$ cat src/rtl/sorted_vec_drain.sv
// sorted_vec_drain: captures whole sorted vectors from a non-stallable sorter,
// buffers them in a vector FIFO and streams them out one element per cycle
// (index 0 first) on a valid/ready interface, flagging the last element.
// Optional feature macro: SORTED_VEC_DRAIN_STATS_EN adds the saturating
// 16-bit dropped-vector counter on drop_cnt_o.
module sorted_vec_drain #(
  parameter int unsigned DATAWIDTH  = 8,
  parameter int unsigned DATALENGTH = 4,
  parameter int unsigned DEPTH      = 4
) (
  input  logic                          clk_i,
  input  logic                          rstn_i,
  input  logic                          vec_valid_i,
  input  logic [DATAWIDTH-1:0]          vec_i [DATALENGTH-1:0],
  output logic                          elem_valid_o,
  input  logic                          elem_ready_i,
  output logic [DATAWIDTH-1:0]          elem_o,
  output logic [$clog2(DATALENGTH)-1:0] elem_idx_o,
  output logic                          elem_last_o,
  output logic                          full_o,
  output logic                          empty_o,
  output logic                          overflow_o
`ifdef SORTED_VEC_DRAIN_STATS_EN
  ,
  output logic [15:0]                   drop_cnt_o
`endif
);

  localparam int unsigned IW = $clog2(DATALENGTH);
  localparam int unsigned AW = $clog2(DEPTH);
  localparam int unsigned PW = AW + 1;

  logic [DATAWIDTH-1:0] mem_q [DEPTH][DATALENGTH];

  logic [PW-1:0] wr_ptr_q, wr_ptr_d;
  logic [PW-1:0] rd_ptr_q, rd_ptr_d;
  logic [IW-1:0] idx_q, idx_d;
  logic          overflow_q, overflow_d;
`ifdef SORTED_VEC_DRAIN_STATS_EN
  logic [15:0]   drop_cnt_q, drop_cnt_d;
`endif

  logic empty_c, full_c, hs_c, last_c, pop_c, wr_en_c, drop_c;

  // Occupancy flags and handshake/write/drop qualifiers from current state
  always_comb begin
    empty_c = (wr_ptr_q == rd_ptr_q);
    full_c  = (wr_ptr_q[PW-1] != rd_ptr_q[PW-1]) &&
              (wr_ptr_q[AW-1:0] == rd_ptr_q[AW-1:0]);
    last_c  = (idx_q == IW'(DATALENGTH - 1));
    hs_c    = !empty_c && elem_ready_i;
    pop_c   = hs_c && last_c;
    // A pop in the same cycle frees the slot the incoming vector needs
    wr_en_c = vec_valid_i && (!full_c || pop_c);
    drop_c  = vec_valid_i && full_c && !pop_c;
  end

  // Next-state for pointers, element index and overflow tracking
  always_comb begin
    wr_ptr_d   = wr_ptr_q;
    rd_ptr_d   = rd_ptr_q;
    idx_d      = idx_q;
    overflow_d = overflow_q;
    if (wr_en_c) begin
      wr_ptr_d = wr_ptr_q + PW'(1);
    end
    if (hs_c) begin
      if (last_c) begin
        idx_d    = '0;
        rd_ptr_d = rd_ptr_q + PW'(1);
      end else begin
        idx_d = idx_q + IW'(1);
      end
    end
    if (drop_c) begin
      overflow_d = 1'b1;
    end
  end

  // Control state registers
  always_ff @(posedge clk_i or negedge rstn_i) begin
    if (!rstn_i) begin
      wr_ptr_q   <= '0;
      rd_ptr_q   <= '0;
      idx_q      <= '0;
      overflow_q <= 1'b0;
    end else begin
      wr_ptr_q   <= wr_ptr_d;
      rd_ptr_q   <= rd_ptr_d;
      idx_q      <= idx_d;
      overflow_q <= overflow_d;
    end
  end

  // Vector storage; contents survive reset, only the pointers are cleared
  always_ff @(posedge clk_i) begin
    if (wr_en_c) begin
      for (int unsigned i = 0; i < DATALENGTH; i++) begin
        mem_q[wr_ptr_q[AW-1:0]][i] <= vec_i[i];
      end
    end
  end

`ifdef SORTED_VEC_DRAIN_STATS_EN
  // Saturating dropped-vector counter
  always_comb begin
    drop_cnt_d = drop_cnt_q;
    if (drop_c && (drop_cnt_q != 16'hFFFF)) begin
      drop_cnt_d = drop_cnt_q + 16'd1;
    end
  end

  // Dropped-vector counter register
  always_ff @(posedge clk_i or negedge rstn_i) begin
    if (!rstn_i) begin
      drop_cnt_q <= '0;
    end else begin
      drop_cnt_q <= drop_cnt_d;
    end
  end

  assign drop_cnt_o = drop_cnt_q;
`endif

  // Output stream; element forced to zero while empty so stale storage never shows
  always_comb begin
    elem_valid_o = !empty_c;
    elem_o       = empty_c ? '0 : mem_q[rd_ptr_q[AW-1:0]][idx_q];
    elem_idx_o   = idx_q;
    elem_last_o  = last_c;
    full_o       = full_c;
    empty_o      = empty_c;
    overflow_o   = overflow_q;
  end

endmodule

$ cat config.mk
export PLATFORM = asap7
export DESIGN_NAME = sorted_vec_drain
export DESIGN_NICKNAME = d
export VERILOG_FILES = /design/src/rtl/sorted_vec_drain.sv
export SDC_FILE = /design/constraint.sdc
export NUM_CORES = 1
export LEC_CHECK = 0
export BUFFER_PORTS_ARGS = -buffer_cell BUFx2_ASAP7_75t_R
export CORE_ASPECT_RATIO = 0.8
export CORE_MARGIN = 1.2
export CORE_UTILIZATION = 42
export CORNER = BC
export CTS_CLUSTER_DIAMETER = 25
export CTS_CLUSTER_SIZE = 30
export DETAILED_ROUTE_END_ITERATION = 6
export PLACE_DENSITY_LB_ADDON = 0.2
export SYNTH_ARGS = -nofsm -noshare
export SYNTH_HDL_FRONTEND = slang
export SYNTH_SLANG_ARGS = --single-unit
$ cat constraint.sdc
# times in ps, capacitances in fF
create_clock -name clk_i -period 210 [get_ports clk_i]
set_input_delay 31.5 -clock clk_i [delete_from_list [all_inputs] [get_ports clk_i]]
set_output_delay 31.5 -clock clk_i [all_outputs]
set_load 3 [all_outputs]
==> impl_metrics.toml <==
[global_route]
first_global_vias = 6148
grt_overflow_total = 0
grt_start_max_net_pins = 35
grt_pass1_wl_um = 3081
grtUsageTotal_pct = 8.055

[route]
drc = 0
routed-via-count = 7043
vias_per_cell = 7.093
drt_iter0_drc = 152
wl_per_cell_um = 2.340
routed_wl_um = 2324
antenna_left = 0
dr.pass1.iters = 4

[clock_tree]
clock_latency_ps = 62
cts_max_level = 4
clk_path_buf_depth = 2
cts-root-buf = "BUFx4"
clock_sinks = 137
cts_buffers = 17
cts.clk_slew.worst_paths_ps = 12
cts_tree = "done"

[finish]
finalNonFillerCells = 993
drive_above_1_share_pct = 62.23
diodes = 0
syn2layout_area_growth_pct = 33.17
final_util_pct = 56.72
fin_nets = 919

[setup_path]
slowest_stage = "DFFASRHQNx1"
path_max_fanout = 8
path_buf_inv = 3
end_kind = "output port"
critPathLaunchType = "flip-flop"
worstPathCellList = "BUFx6f -> BUFx12f -> NAND2x1 -> OA211x2 -> OR4x1 -> AO32x1 -> BUFx3"
arrival_ps = 257
cpPeakStageDelay_ps = 45
rr_worst_depth = 10
required_ps = 179
path_class = "reg -> out"
critical_path_cell_count = 7
critical-path-top-delay-family = "buffers and inverters"

[placed_design]
dp.cells = 843
place_congestion = 0.5529
io_buffers = 50
hpwlAfterDp_um = 1378

[outcome]
status = "finished, violations left"
violations = "setup timing"

[pwr]
p_clk_share_pct = 14.1
internal-power_mw = 4.787
p_per_area_nw_per_um2 = 59460
pwr-share-comb_pct = 54.4
leakage_nw = 92.02
ir_drop_mv = 26.12
pwr-share-seq_pct = 31.4
swShare_pct = 35.70
p_sw_mw = 2.658

[sta]
max_slew_margin_pct = 85.25
min_period_ps = 288.7
hold_viol_final = 0
fin_skew_ps = 3.797
setup_viol = 140
rsz0062_at_grt = "true"
period_share_pct = 137.5
whs_ps = 1.651
drv_slew = 0
tightest_slew_ps = 47.20
setup_slack_ps = -78.69
max_freq_ghz = 3.464

[yosys]
yosys.area.top_type_share_pct = 39.70
yosysWarnings = 1
netlist_instances = 684
synth_area_leaders = "DFFHQNx1 40%, NAND2x1 15%, OA21x2 14%"
ys_seq_area_share_pct = 43.32
synth_top_cell_by_area = "DFFHQNx1"
ys_async_sr_fraction_pct = 6.569
synth_top_cells_by_count = "160 x NAND2x1, 128 x DFFHQNx1, 128 x OA21x2, 40 x AND2x2, 38 x INVx1"
synthMostInstantiatedCell = "NAND2x1"
synth_area_per_cell_um2 = 0.1375
synth_cell_types = 31
netlist_area_um2 = 94.03
ys.flop_type = "DFFHQNx1"
synth_seq_cells = 137

[job]
maxCapViolations = 0

[worst_hold_path]
hold_path_class = "in -> reg"
whs_path_depth = 3

[floorplanning]
die-area_um2 = 301.9
initial_core_util_pct = 42.59
die_h_um = 15.78
num_rows = 49
io_pins = 51
core-area_um2 = 220.8
die_w_um = 19.13
-- power groups by stage --
| stage | Combinational (mW) | Sequential, mW | Clock (mW) |
|---|---|---|---|
| after floorplan | 2.73 | 2.23 | 0 |
| after global placement | 3.17 | 2.26 | 0 |
| after detailed placement | 3.19 | 2.27 | 0 |
| after CTS | 3.36 | 2.23 | 1.05 |
| after global routing | 4.19 | 2.37 | 1.09 |
| final | 4.05 | 2.34 | 1.05 |
-- routing by layer --
| metal | part of all wire, % | GRT usage, % | wire length [um] |
|---|---|---|---|
| M2 | 41 | 20.45 | 960 |
| M3 | 47 | 15.12 | 1087 |
| M4 | 10 | 2.383 | 234 |
| M5 | 1.8 | 1.362 | 42 |
| M6 | 0 | 0 | 0 |
| M7 | 0 | 0 | 0 |
-- final timing paths --
path	start	endpoint	slack, ps
worst min register to register	mem_q[1][29]$_DFFE_PP_	mem_q[1][29]$_DFFE_PP_	45
max in group asynchronous	rstn_i	rd_ptr_q[0]$_DFFE_PN0P_	179
min in group asynchronous	rstn_i	overflow_o$_DFFE_PN0P_	14
worst max-delay path	rd_ptr_q[1]$_DFFE_PN0P_	elem_o[6]	-79
worst max register to register	rd_ptr_q[0]$_DFFE_PN0P_	mem_q[1][6]$_DFFE_PP_	-28
worst min-delay path	vec_i[27]	mem_q[2][3]$_DFFE_PP_	2
-- state kept, by name, indices dropped and copies added, names as in the netlist --
| name | cells |
|---|---|
| mem_q | 128 |
| elem_idx_o | 2 |
| rd_ptr_q | 3 |
| wr_ptr_q | 3 |
| overflow_o | 1 |
-- through the flow --
stage / power (mW) / setup TNS (ps) / worst slack, ps / instance area (um2)
finish: 7.446 / -3001 / -78.69 / 125.2
detailed placement: 5.452 / -105.0 / -14.59 / 100.7
floorplan: 4.961 / -0.8589 / -0.8589 / 94.64
global placement: 5.431 / -97.18 / -13.45 / 100.7
global route: 7.645 / -3740 / -86.24 / 125.2
CTS: 6.647 / -797.7 / -75.45 / 112.2
-- timing repair --
item,4_1_cts,5_1_grt
resized for setup,33,168
hold buffers,65,9
setup buffers,2,18
pin swaps,2,6
endpoints found under the setup margin,11,136
endpoints found under the hold margin,139,24
gates cloned,0,25
-- final cells by class --
class                   instances  area (um2)
clock buffers                  23       4.578
clock inverters                 8      0.6853
fillers                      1057       95.54
inverters                      42       2.070
multi-input cells             460       51.34
flip-flops and latches        137       40.74
well taps                      98       2.858
tie cells                       9      0.3937
repair buffers                215       22.45
repair inverters                1      0.1021
-- worst reg2reg max path, stage by stage, from the launching register on --
cell and delay (ps):
DFFASRHQNx1 46, BUFx6f 20, XNOR2x1 19, BUFx3 16
AND3x4 18, BUFx6f 14, AO21x2 29, BUFx6f 23
BUFx12f 15, NAND2x1 16, OA21x2 17
-- cell families (layout without fill, tap and decap cells) --
logic type      count (synthesis)  count (layout)  synth area share (%)
compound gates                223             225                 25.51
xor+xnor                       10              10                 1.752
flops                         137             137                 43.32
simple gates                  225             225                 21.12
buf+inv                        88             289                 8.249
other cells                     1               9               0.04652
-- placed cells by master (no fill, tap or decap), types with 30 or more instances in the layout --
cell type / count
AO21x1: 34
OA21x2: 128
AND2x2: 36
OA211x2: 32
DFFHQNx1: 128
NAND2x1: 74
INVx1: 38
NAND2x2: 87
BUFx2: 121
BUFx6f: 46
BUFx3: 30
Power figures use the tool's default switching activity.
